===== src/rtl/subtrator_pkg.sv =====
`default_nettype none
// ============================================================================
// Module  : subtrator_pkg
// Brief   : Shared state encoding and default sizing for the serial subtractor.
// Rev     : 1.0 - initial release
// ============================================================================
package subtrator_pkg;

    localparam int c_WIDTH_DEFAULT = 8;
    localparam int c_DIGIT_DEFAULT = 4;

    typedef enum logic [1:0] {
        IDLE = 2'd0,
        RUN  = 2'd1,
        FIX  = 2'd2,
        DONE = 2'd3
    } state_t;

endpackage
`default_nettype wire


===== src/rtl/subtrator_serial_sub_digit.sv =====
`default_nettype none
// ============================================================================
// Module  : sub_digit
// Brief   : Combinational DIGIT-bit ripple-borrow subtractor slice.
// Rev     : 1.0 - initial release
// ============================================================================
module sub_digit #(
    parameter int DIGIT = 4
) (
    input  logic [DIGIT-1:0] x,
    input  logic [DIGIT-1:0] y,
    input  logic             bin,
    output logic [DIGIT-1:0] d,
    output logic             bo
);

    logic [DIGIT:0] w_b;

    assign w_b[0] = bin;

    generate
        for (genvar i = 0; i < DIGIT; i++) begin : g_bit
            // Borrow when x < y + borrow_in at this bit position.
            assign d[i]     = x[i] ^ y[i] ^ w_b[i];
            assign w_b[i+1] = (~x[i] & y[i]) | (~(x[i] ^ y[i]) & w_b[i]);
        end
    endgenerate

    assign bo = w_b[DIGIT];

endmodule
`default_nettype wire


===== src/rtl/subtrator_serial.sv =====
`default_nettype none
// ============================================================================
// Module  : subtrator_serial
// Brief   : Digit-serial unsigned subtractor, DIGIT bits per clock, valid/ready
//           handshakes on both sides. Define SUB_ABS_EN to return |a-b| with a
//           negative flag via an extra FIX cycle.
// Rev     : 1.0 - initial release
// ============================================================================
module subtrator_serial
    import subtrator_pkg::*;
#(
    parameter int WIDTH = c_WIDTH_DEFAULT,
    parameter int DIGIT = c_DIGIT_DEFAULT
) (
    input  logic             clk,
    input  logic             rst_n,
    input  logic             in_valid,
    output logic             in_ready,
    input  logic [WIDTH-1:0] a,
    input  logic [WIDTH-1:0] b,
    output logic             out_valid,
    input  logic             out_ready,
    output logic [WIDTH-1:0] s,
    output logic             bout,
    output logic             neg
);

    localparam int N     = (DIGIT > 0) ? (WIDTH / DIGIT) : 1;
    localparam int CNT_W = $clog2(N) + 1;
    localparam logic [CNT_W-1:0] c_LAST = CNT_W'(N - 1);

    generate
        if ((DIGIT < 1) || (DIGIT > WIDTH) || ((WIDTH % DIGIT) != 0)) begin : g_bad_cfg
            $error("subtrator_serial: DIGIT must divide WIDTH and lie in 1..WIDTH");
        end
    endgenerate

    state_t             r_state;
    logic [WIDTH-1:0]   r_a;
    logic [WIDTH-1:0]   r_b;
    logic [WIDTH-1:0]   r_s;
    logic               r_borrow;
    logic [CNT_W-1:0]   r_cnt;
    logic               r_out_valid;
    logic               r_in_ready;

    logic [DIGIT-1:0]   w_d;
    logic               w_bo;
    logic [WIDTH-1:0]   w_s_next;

    // Operands shift right so the active slice always sits in the low bits.
    sub_digit #(
        .DIGIT (DIGIT)
    ) u_sub_digit (
        .x   (r_a[DIGIT-1:0]),
        .y   (r_b[DIGIT-1:0]),
        .bin (r_borrow),
        .d   (w_d),
        .bo  (w_bo)
    );

    // Result fills from the top; after N slices the LSB slice reaches bit 0.
    assign w_s_next = (r_s >> DIGIT) | (WIDTH'(w_d) << (WIDTH - DIGIT));

`ifdef SUB_ABS_EN
    logic r_neg;
`endif

    always_ff @(posedge clk or negedge rst_n) begin
        if (!rst_n) begin
            r_state     <= IDLE;
            r_a         <= '0;
            r_b         <= '0;
            r_s         <= '0;
            r_borrow    <= 1'b0;
            r_cnt       <= '0;
            r_out_valid <= 1'b0;
            r_in_ready  <= 1'b1;
`ifdef SUB_ABS_EN
            r_neg       <= 1'b0;
`endif
        end else begin
            case (r_state)
                IDLE: begin
                    if (in_valid) begin
                        r_a        <= a;
                        r_b        <= b;
                        r_s        <= '0;
                        r_borrow   <= 1'b0;
                        r_cnt      <= '0;
                        r_in_ready <= 1'b0;
`ifdef SUB_ABS_EN
                        r_neg      <= 1'b0;
`endif
                        r_state    <= RUN;
                    end
                end
                RUN: begin
                    r_a      <= r_a >> DIGIT;
                    r_b      <= r_b >> DIGIT;
                    r_s      <= w_s_next;
                    r_borrow <= w_bo;
                    if (r_cnt == c_LAST) begin
`ifdef SUB_ABS_EN
                        r_state     <= FIX;
`else
                        r_state     <= DONE;
                        r_out_valid <= 1'b1;
`endif
                    end else begin
                        r_cnt <= r_cnt + CNT_W'(1);
                    end
                end
                FIX: begin
`ifdef SUB_ABS_EN
                    if (r_borrow) begin
                        r_s <= ~r_s + WIDTH'(1);
                    end
                    r_neg <= r_borrow;
`endif
                    r_state     <= DONE;
                    r_out_valid <= 1'b1;
                end
                DONE: begin
                    if (out_ready) begin
                        r_out_valid <= 1'b0;
                        r_in_ready  <= 1'b1;
                        r_state     <= IDLE;
                    end
                end
                default: begin
                    r_state     <= IDLE;
                    r_out_valid <= 1'b0;
                    r_in_ready  <= 1'b1;
                end
            endcase
        end
    end

    assign in_ready  = r_in_ready;
    assign out_valid = r_out_valid;
    assign s         = r_s;
    assign bout      = r_borrow;

`ifdef SUB_ABS_EN
    assign neg = r_neg;
`else
    assign neg = 1'b0;
`endif

endmodule
`default_nettype wire

===== config.mk =====
export PLATFORM = ihp-sg13g2
export DESIGN_NAME = subtrator_serial
export DESIGN_NICKNAME = d
export VERILOG_FILES = /design/src/rtl/subtrator_pkg.sv /design/src/rtl/subtrator_serial_sub_digit.sv /design/src/rtl/subtrator_serial.sv
export SDC_FILE = /design/constraint.sdc
export NUM_CORES = 1
export LEC_CHECK = 0
export BUFFER_PORTS_ARGS = -buffer_cell sg13g2_buf_2
export CORE_ASPECT_RATIO = 0.75
export CORE_MARGIN = 22
export CORE_UTILIZATION = 50
export CTS_CLUSTER_SIZE = 8
export DETAILED_ROUTE_END_ITERATION = 8
export MAX_ROUTING_LAYER = Metal4
export PLACE_DENSITY_LB_ADDON = 0.12
export SLEW_MARGIN = 20
export SYNTH_ARGS = -nofsm -noshare
export SYNTH_HDL_FRONTEND = slang
export SYNTH_HIERARCHICAL = 1
export SYNTH_SLANG_ARGS = --single-unit

===== constraint.sdc =====
create_clock -name clk -period 0.9 [get_ports clk]
set_input_delay 0.09 -clock clk [delete_from_list [all_inputs] [get_ports clk]]
set_output_delay 0.09 -clock clk [all_outputs]
set_load 0.01 [all_outputs]

# After elaboration in Yosys (flattened, before gate mapping)
# Cells that the tools add are included.
totals:
  inputBits: 20
  register_bits: 31
  elab_cells: 75
  out_inout_bits: 12
classes:
  n_eq_ne: 8
  n_addsub: 1
  bitwise_logic: 29
  reduce_logical: 9
  muxes: 20
ops:
  columns: ["cell", "n"]
  rows:
  - ["8-bit case mux with 2 select lines", 3]
  - ["8-bit two-way mux", 3]
  - ["3-bit AND reduction", 4]
  - ["2-bit two-way mux", 5]
  - ["1-bit AND", 8]
  - ["2-bit != test, second input constant", 4]
  - ["1-bit inverter", 8]
  - ["4-bit by 8-bit OR with 8-bit output", 1]
  - ["2-bit case mux with 4 select lines", 1]
  - ["1-bit XOR", 8]
  - ["2-bit by 1-bit equality test with 1-bit output, second input constant", 2]
  - ["2-bit equality test, second input constant", 2]
  - ["1-bit two-way mux", 4]
  - ["1-bit OR", 4]
  - ["1-bit case mux with 2 select lines", 2]
  - ["2-bit case mux with 2 select lines", 1]
  - ["2-bit nonzero test", 2]
  - ["1-bit case mux with 3 select lines", 1]
  - ["3-bit nonzero test", 1]
  - ["2-bit by 1-bit adder with 2-bit output, second input constant", 1]
  - ["2-bit logical NOT", 1]
  - ["2-bit AND reduction", 1]

# Depth between registers and ports, before layout
# Gate-level depths: netlist of run 1.
depth:
  word_depth: 11
  depth_mapped: 7
  ltp_nobuf: 7

# Cells and area by module
# The synthesis of run 1 kept the hierarchy.
modules_own_cells:
  columns: ["module", "seq_area_each_um2", "cells_per_inst", "n_inst", "area_per_inst_um2"]
  rows:
  - ["subtrator_serial", 1518.7, 138, 1, 2560.1]
  - ["sub_digit", 0.0, 25, 1, 259.5]

# Worst setup path after synthesis of run 1
# OpenSTA, ideal clock, no wires.
synth_path:
  path_type: "reg2reg"
  start: "reg r_borrow, in the netlist bout"
  end: "reg r_s[7], in the netlist s[7]"
  slack_ps: -141
  setup_time_ps: 119
  synth_period_minus_slack_ps: 1041
  path_stages_with_launch: 8
  path_buffers: 0
  arrival_ps: 922
  t_required_ps: 781
  path_cell_list: "dfrbpq_1 nor2b_1 o21ai_1 o21ai_1 a21oi_1 xnor2_1 and2_1 a21o_1"
synth_via:
  elab_chain_cells: 9
synth_rtl:
  columns: ["item", "line_no", "rtl"]
  rows:
  - ["start: declaration", "subtrator_serial.sv:42", "logic r_borrow;"]
  - ["start signal: assignment", "subtrator_serial.sv:102", "r_borrow <= w_bo;"]
  - ["1-bit AND", "subtrator_serial_sub_digit.sv:25", "assign w_b[i+1] = (~x[i] & y[i]) | (~(x[i] ^ y[i]) & w_b[i]);"]
  - ["1-bit OR", "subtrator_serial_sub_digit.sv:25", null]
  - ["1-bit AND", "subtrator_serial_sub_digit.sv:25", null]
  - ["1-bit OR", "subtrator_serial_sub_digit.sv:25", null]
  - ["1-bit AND", "subtrator_serial_sub_digit.sv:25", null]
  - ["1-bit OR", "subtrator_serial_sub_digit.sv:25", null]
  - ["1-bit XOR", "subtrator_serial_sub_digit.sv:24", "assign d[i] = x[i] ^ y[i] ^ w_b[i];"]
  - ["net w_d[3]", "subtrator_serial.sv:47", "logic [DIGIT-1:0] w_d;"]
  - ["4-bit by 8-bit OR with 8-bit output", "subtrator_serial.sv:63", "assign w_s_next = (r_s >> DIGIT) | (WIDTH'(w_d) << (WIDTH - DIGIT));"]
  - ["8-bit case mux with 2 select lines", "subtrator_serial.sv:83", "case (r_state)"]
  - ["end signal: assignment", "subtrator_serial.sv:101", "r_s <= w_s_next;"]
  - ["end: declaration", "subtrator_serial.sv:41", "logic [WIDTH-1:0] r_s;"]
# The timed path passes the listed nets, and every way through them passes these cells.
# A chain may end at the register's enable or synchronous reset.

# Worst setup path in the final report of run 1
# Same ends and word-level chain as after synthesis.

==> results of run 1 <==
[cell usage after synthesis]
| master | instances | share of area |
|---|---|---|
| a21o_1 | 10 | 0.045 |
| buf_2 | 1 | 0.0032 |
| dfrbpq_1 | 31 | 0.54 |
| nor2b_1 | 13 | 0.042 |
| inv_1 | 12 | 0.023 |
| nand2_1 | 11 | 0.028 |
| o21ai_1 | 21 | 0.068 |
| xor2_1 | 2 | 0.010 |
| tielo | 1 | 0.0026 |
| nor2b_2 | 1 | 0.0045 |
| or2_1 | 2 | 0.0064 |
| nand2b_1 | 5 | 0.016 |
| nor2_1 | 13 | 0.033 |
| a21oi_1 | 8 | 0.026 |
| buf_16 | 1 | 0.016 |
| nor2_2 | 1 | 0.0039 |
| and2_1 | 9 | 0.029 |
| buf_1 | 4 | 0.010 |
| buf_8 | 2 | 0.017 |
| xnor2_1 | 6 | 0.031 |
| a221oi_1 | 9 | 0.046 |
[timing repair]
item                                    4_1_cts  5_1_grt
endpoints found under the setup margin        4       11
pin swaps                                     3        4
resized for setup                             0        4
hold buffers                                  0        0
setup buffers                                 1        2
[power groups by stage]
stage / logic, mW / clock network (mW) / registers [mW]
after floorplan: 1.42 / 0 / 2.93
after global placement: 1.88 / 0 / 2.93
after detailed placement: 1.94 / 0 / 2.95
after CTS: 1.96 / 0.799 / 2.93
after global routing: 2.23 / 0.852 / 2.99
final: 2.00 / 0.780 / 2.93
[placed cells by master (no fill, tap or decap), drive strengths merged]
cell    count
buf        76
dfrbpq     31
o21ai      21
nor2       14
nor2b      14
inv        13
nand2      11
a21o       10
a221oi      9
and2        9
a21oi       8
xnor2       6
nand2b      5
or2         2
xor2        2
tielo       1
[sequential cells by signal, indices dropped and copies added (netlist names)]
name	count
s	8
r_state	2
out_valid	1
r_cnt	2
bout	1
r_a	8
r_b	8
in_ready	1
[cell families (layout without fill, tap and decap cells)]
kind of cell / Yosys count / in the layout / share of synthesized area
buf+inv: 20 / 89 / 0.0695
other cells: 1 / 1 / 0.00257
flops: 31 / 31 / 0.539
simple gates: 55 / 55 / 0.163
compound gates: 48 / 48 / 0.185
xor+xnor: 8 / 8 / 0.0412
[worst max-delay path: stages, from the launching register on]
cell,delay (ps)
dfrbpq_2,190
nor2b_2,100
o21ai_1,100
o21ai_1,150
a21oi_1,100
xnor2_1,110
and2_1,70
a21o_1,100
[worst max path at each step]
stage                      from          endpoint  slack (ps)  depth (start not counted)
2_1_floorplan  bout$_DFFE_PN0P_  s[7]$_DFFE_PN0P_        -120                          7
3_3_place_gp   bout$_DFFE_PN0P_  s[7]$_DFFE_PN0P_         -80                          7
3_5_place_dp   bout$_DFFE_PN0P_  s[7]$_DFFE_PN0P_        -120                          7
4_1_cts        bout$_DFFE_PN0P_  s[7]$_DFFE_PN0P_         -90                          7
5_1_grt        bout$_DFFE_PN0P_  s[7]$_DFFE_PN0P_        -190                          7
6_report       bout$_DFFE_PN0P_  s[7]$_DFFE_PN0P_        -120                          7
[area by class of cell]
cell class	instances	share of cell area
timing repair buffer	61	0.157
sequential	31	0.446
multi-input combinational	111	0.323
clock inverter	1	0.00159
clock buffer	15	0.0510
tie	1	0.00213
inverter	12	0.0191
[per-layer routing]
metal / up-vias / part of all wire / global-route usage
Metal1: 699 / - / -
Metal2: 554 / 0.57 / 0.126
Metal3: 9 / 0.42 / 0.0843
Metal4: 0 / 0.011 / 0
Metal5: - / 0 / -
==> run_results.csv, run 1 <==
group,metric,value,unit
outcome,status,"complete, but fails checks",
outcome,violations,"negative setup slack",
synth,syn_nets,183,
timing,final-max-slew-violation-count,0,
clock_network,h-tree-depth,3,
global_routing,grt_overflow,0,
routing,drt_iter0_drc,44,
routing,drt_pre_antenna_iters,4,
floorplan,initial_core_util,0.508,
clock_network,cts_buffers,9,
finish,n_fill_cell,298,
finish,fin_area,0.00341,mm²
clock_network,cts_tree,"built",
worst_setup_path,startpoint_type,"register",
timing,rsz0062_at_grt,"true",
flow_run,maxCapViolCount,0,
pwr,p_leak,152,nW
synth,ys.warnings.count,4,
place,dp_slack,-116,ps
finish,utilization,0.615,
clock_network,clock_latency,220,ps
timing,whs,36.3,ps
min_path,holdPathEnd,"r_b[4]$_DFFE_PN0P_",
min_path,worstHoldPathCells,3,
clock_network,cts-root-buf,"buf_4",
timing,hold_viol,0,
timing,period_share,1.13,
floorplan,nWellTaps,0,
place,gp_congestion,0.615,
timing,finalSetupTns,-301,ps
place,dp.final_hpwl,3940,µm
worst_setup_path,r2r-end,"s[7]$_DFFE_PN0P_",
routing,metal4WireLength,54,µm
pwr,p_comb_frac,0.350,
timing,max_slew_margin,0.912,
global_routing,grt_max_degree,9,
pwr,clockPowerShare,0.136,
pwr,irDropWorstVdd,9.93,mV
synth,synth.yosys.seq_area_share,0.539,
worst_setup_path,worstSetupEndpointType,"register",
clock_network,path_clk_slew,40,ps
timing,setup_slack,-120,ps
pwr,intPower,4.15,mW
floorplan,placementRows,17,
global_routing,grt_pass1_vias,1385,
place,postPlaceCellArea,0.00319,mm²
floorplan,die_x,131,µm
synth,postSynthAreaPerCell,17.3,µm²
worst_setup_path,reg2reg_slack,-120,ps
routing,metal2_length,2870,µm
routing,wl,5050,µm
finish,seqCellArea,0.00152,mm²
synth,ys_ff_latch,31,
synth,synth_cell_types,21,
routing,vias,1262,
timing,worstMarginPinSlew,220,ps
timing,period_needed,1020,ps
finish,nets,247,
finish,num_antenna_cells,0,
finish,drive_gt1_frac,0.216,
timing,final-setup-viol-count,4,
worst_setup_path,r2r-start,"bout$_DFFE_PN0P_",
routing,wl_metal3,2130,µm
worst_setup_path,timing_worst_setup_path_type,"reg2reg",
pwr,p_per_area,1680,mW/mm²
finish,area_growth,21.0,%
timing,drv_fanout,0,
timing,fmax,0.981,GHz
pwr,swShare,0.275,
routing,ant_nets,0,
worst_setup_path,cp.arrival,1130,ps
pwr,power,5.72,mW
worst_setup_path,reg2reg_depth,7,
min_path,hp-class,"in2reg",
routing,wl_per_cell,21.8,µm
global_routing,grt_first_pass_wirelength,8260,µm
global_routing,grt_util_all_layers,0.0714,
synth,synth.cell_area,0.00282,mm²
floorplan,die_area,0.0143,mm²
synth,synth_cells,163,
worst_setup_path,cp.required,1010,ps
finish,instances_no_fill,232,
place,place.port_buffers,30,
timing,clock_skew,9.29,ps
clock_network,cts.path.max_buffers,2,
pwr,p_sw,1.57,mW
place,dp.cells,213,
pwr,pwr-share-seq,0.513,
floorplan,die_y,109,µm
min_path,holdCritStartpoint,"b[4]",
finish,multiInputGateArea,0.00110,mm²
worst_setup_path,cp_max_fo,3,
routing,drc,0,
floorplan,num_io_pins,32,
routing,viasPerCell,5.44,
floorplan,core-area,0.00555,mm²
clock_network,numClockSinks,31,
global_routing,antenna_found_initial,0,
Power figures use the tool's default switching activity.
==> run 2: changes to the inputs <==
--- a/config.mk
+++ b/config.mk
@@ -5,10 +5,11 @@
 export SDC_FILE = /design/constraint.sdc
 export NUM_CORES = 1
 export LEC_CHECK = 0
+export ABC_AREA = 1
 export BUFFER_PORTS_ARGS = -buffer_cell sg13g2_buf_2
 export CORE_ASPECT_RATIO = 0.75
 export CORE_MARGIN = 22
-export CORE_UTILIZATION = 50
+export CORE_UTILIZATION = 49
 export CTS_CLUSTER_SIZE = 8
 export DETAILED_ROUTE_END_ITERATION = 8
 export MAX_ROUTING_LAYER = Metal4
==> run_results.csv, run 2 <==
group,metric,value,unit
outcome,status,"complete, but fails checks",
outcome,violations,"negative setup slack",
min_path,holdPathEnd,"r_a[6]$_DFFE_PN0P_",
worst_setup_path,worstSetupEndpointType,"register",
synth,syn_nets,199,
place,dp.final_hpwl,3910,µm
clock_network,path_clk_slew,40,ps
global_routing,grt_max_degree,9,
synth,synth_comb_area_leader,"simple AND/OR/NAND/NOR gates",
floorplan,nWellTaps,0,
pwr,irDropWorstVdd,13.8,mV
synth,yosysTopAreaCell,"dfrbpq_1",
place,place.port_buffers,30,
timing,period_share,1.03,
finish,mostFrequentLayoutCells,"nand2_1, buf_2, dfrbpq_1, o21ai_1, inv_1",
routing,wl,5050,µm
timing,rsz0062_at_grt,"true",
worst_setup_path,cp.required,1000,ps
synth,postSynthAreaPerCell,15.5,µm²
synth,synth_cell_types,18,
synth,yosys.area_share.simple,0.232,
pwr,power,5.83,mW
pwr,p_per_area,1730,mW/mm²
finish,num_antenna_cells,0,
timing,final-setup-viol-count,2,
timing,setup_slack,-26.8,ps
floorplan,die_x,131,µm
synth,ys_ff_latch,31,
worst_setup_path,reg2reg_slack,-30,ps
worst_setup_path,timing_worst_setup_path_type,"reg2reg",
routing,drt_iter0_drc,39,
synth,synthXorXnorAreaFrac,0.0313,
finish,nets,263,
worst_setup_path,reg2reg_depth,11,
flow_run,maxCapViolCount,0,
global_routing,grt_first_pass_wirelength,8090,µm
worst_setup_path,r2r-start,"r_a[0]$_DFFE_PN0P_",
clock_network,h-tree-depth,3,
timing,clock_skew,2.36,ps
global_routing,grt_overflow,0,
floorplan,num_io_pins,32,
routing,vias,1296,
clock_network,cts_tree,"built",
clock_network,cts.path.max_buffers,2,
finish,fin_area,0.00336,mm²
synth,synth.yosys.seq_area_share,0.546,
finish,layout_commonest_cell,"nand2_1",
routing,ant_nets,0,
finish,area_growth,20.9,%
global_routing,grt_pass1_vias,1331,
routing,viasPerCell,5.36,
timing,final-max-slew-violation-count,0,
timing,worstMarginPinSlew,227,ps
worst_setup_path,cp_max_fo,2,
timing,hold_viol,0,
floorplan,placementRows,17,
timing,drv_fanout,0,
synth,synthMuxAreaShare,0,
synth,synth_ff_type,"dfrbpq_1",
min_path,worstHoldPathCells,3,
routing,drc,0,
synth,synth_cells,179,
floorplan,initial_core_util,0.498,
synth,netlist_top_cells_area,"dfrbpq_1, nand2_1, o21ai_1",
clock_network,numClockSinks,31,
clock_network,cts_buffers,9,
synth,synth_top_area_share,0.546,
global_routing,antenna_found_initial,0,
synth,ys.warnings.count,4,
finish,drive_gt1_frac,0.264,
floorplan,die_area,0.0143,mm²
worst_setup_path,r2r-end,"s[7]$_DFFE_PN0P_",
place,postPlaceCellArea,0.00315,mm²
worst_setup_path,startpoint_type,"register",
routing,drt_pre_antenna_iters,4,
synth,synth_compound_area_frac,0.0978,
timing,max_slew_margin,0.910,
place,gp_congestion,0.663,
min_path,holdCritStartpoint,"a[6]",
clock_network,cts-root-buf,"buf_4",
synth,synthTopCellsByCount,"nand2_1, dfrbpq_1, o21ai_1, inv_1, nand3_1",
synth,synth.cell_area,0.00278,mm²
worst_setup_path,cp.arrival,1020,ps
clock_network,clock_latency,220,ps
min_path,hp-class,"in2reg",
floorplan,core-area,0.00558,mm²
floorplan,die_y,109,µm
pwr,p_leak,156,nW
timing,period_needed,927,ps
timing,fmax,1.08,GHz
global_routing,grt_util_all_layers,0.0711,
synth,yosysMostFrequentCell,"nand2_1",
routing,wl_per_cell,20.9,µm
run 2: critical path: stages, from the launching register on:
cell and delay [ps]:
dfrbpq_2 200, inv_4 30, nor2_2 30, o21ai_1 100, nand2_1 80, nand2_2 50, nand2_2 60, nand2_2 40
nand2_2 60, nand2_1 40, nand3_1 70, o21ai_1 40
run 2: what timing repair did:
action,4_1_cts,5_1_grt
setup buffers,4,4
resized for setup,1,3
hold buffers,0,0
pin swaps,3,3
setup endpoints to repair,2,24
cloned,0,0
run 2: metrics by stage:
stage	hold slack, ps	TNS [ps]	cells	util	worst slack, ps
floorplan	187	0	179	-	1.70
detailed placement	266	-59.6	226	0.565	-34.3
finish	39.6	-50.4	242	0.602	-26.8
global placement	265	0	226	0.565	11.5
global route	30.0	-280	242	0.602	-114
CTS	33.8	-30.2	240	0.594	-17.0
run 2: power by group:
part / internal (mW) / switching [mW] / total (mW)
combinational: 0.962 / 1.24 / 2.20
clock: 0.368 / 0.321 / 0.689
sequential: 2.74 / 0.202 / 2.94
run 2: final cells by class:
type	instances	area, µm²
clock buffers	9	131
clock inverters	1	5.44
fillers	311	2220
flip-flops and latches	31	1520
multi-input cells	116	1000
inverters	24	145
repair buffers	60	548
tie cells	1	7.26
run 2: logic make-up (layout without fill, tap and decap cells):
group | after synthesis | count (layout)
compound gates | 30 | 30
simple gates | 80 | 80
buf+inv | 31 | 94
other cells | 1 | 1
xor+xnor | 6 | 6
flops | 31 | 31
run 2: worst max path at each step:
stage | from | slack [ps] | endpoint
3_3_place_gp | r_a[0]$_DFFE_PN0P_ | 10 | s[7]$_DFFE_PN0P_
4_1_cts | r_a[0]$_DFFE_PN0P_ | -20 | s[7]$_DFFE_PN0P_
6_report | r_a[0]$_DFFE_PN0P_ | -30 | s[7]$_DFFE_PN0P_
5_1_grt | r_a[0]$_DFFE_PN0P_ | -110 | s[7]$_DFFE_PN0P_
3_5_place_dp | r_a[0]$_DFFE_PN0P_ | -30 | s[7]$_DFFE_PN0P_
2_1_floorplan | bout$_DFFE_PN0P_ | 2 | s[7]$_DFFE_PN0P_
run 2: metal layers:
metal | track usage | routed length, µm | vias up
Metal1 | - | - | 711
Metal2 | 0.134 | 2760 | 560
Metal3 | 0.0769 | 2150 | 25
Metal4 | 0 | 139 | 0
Metal5 | - | 0 | -
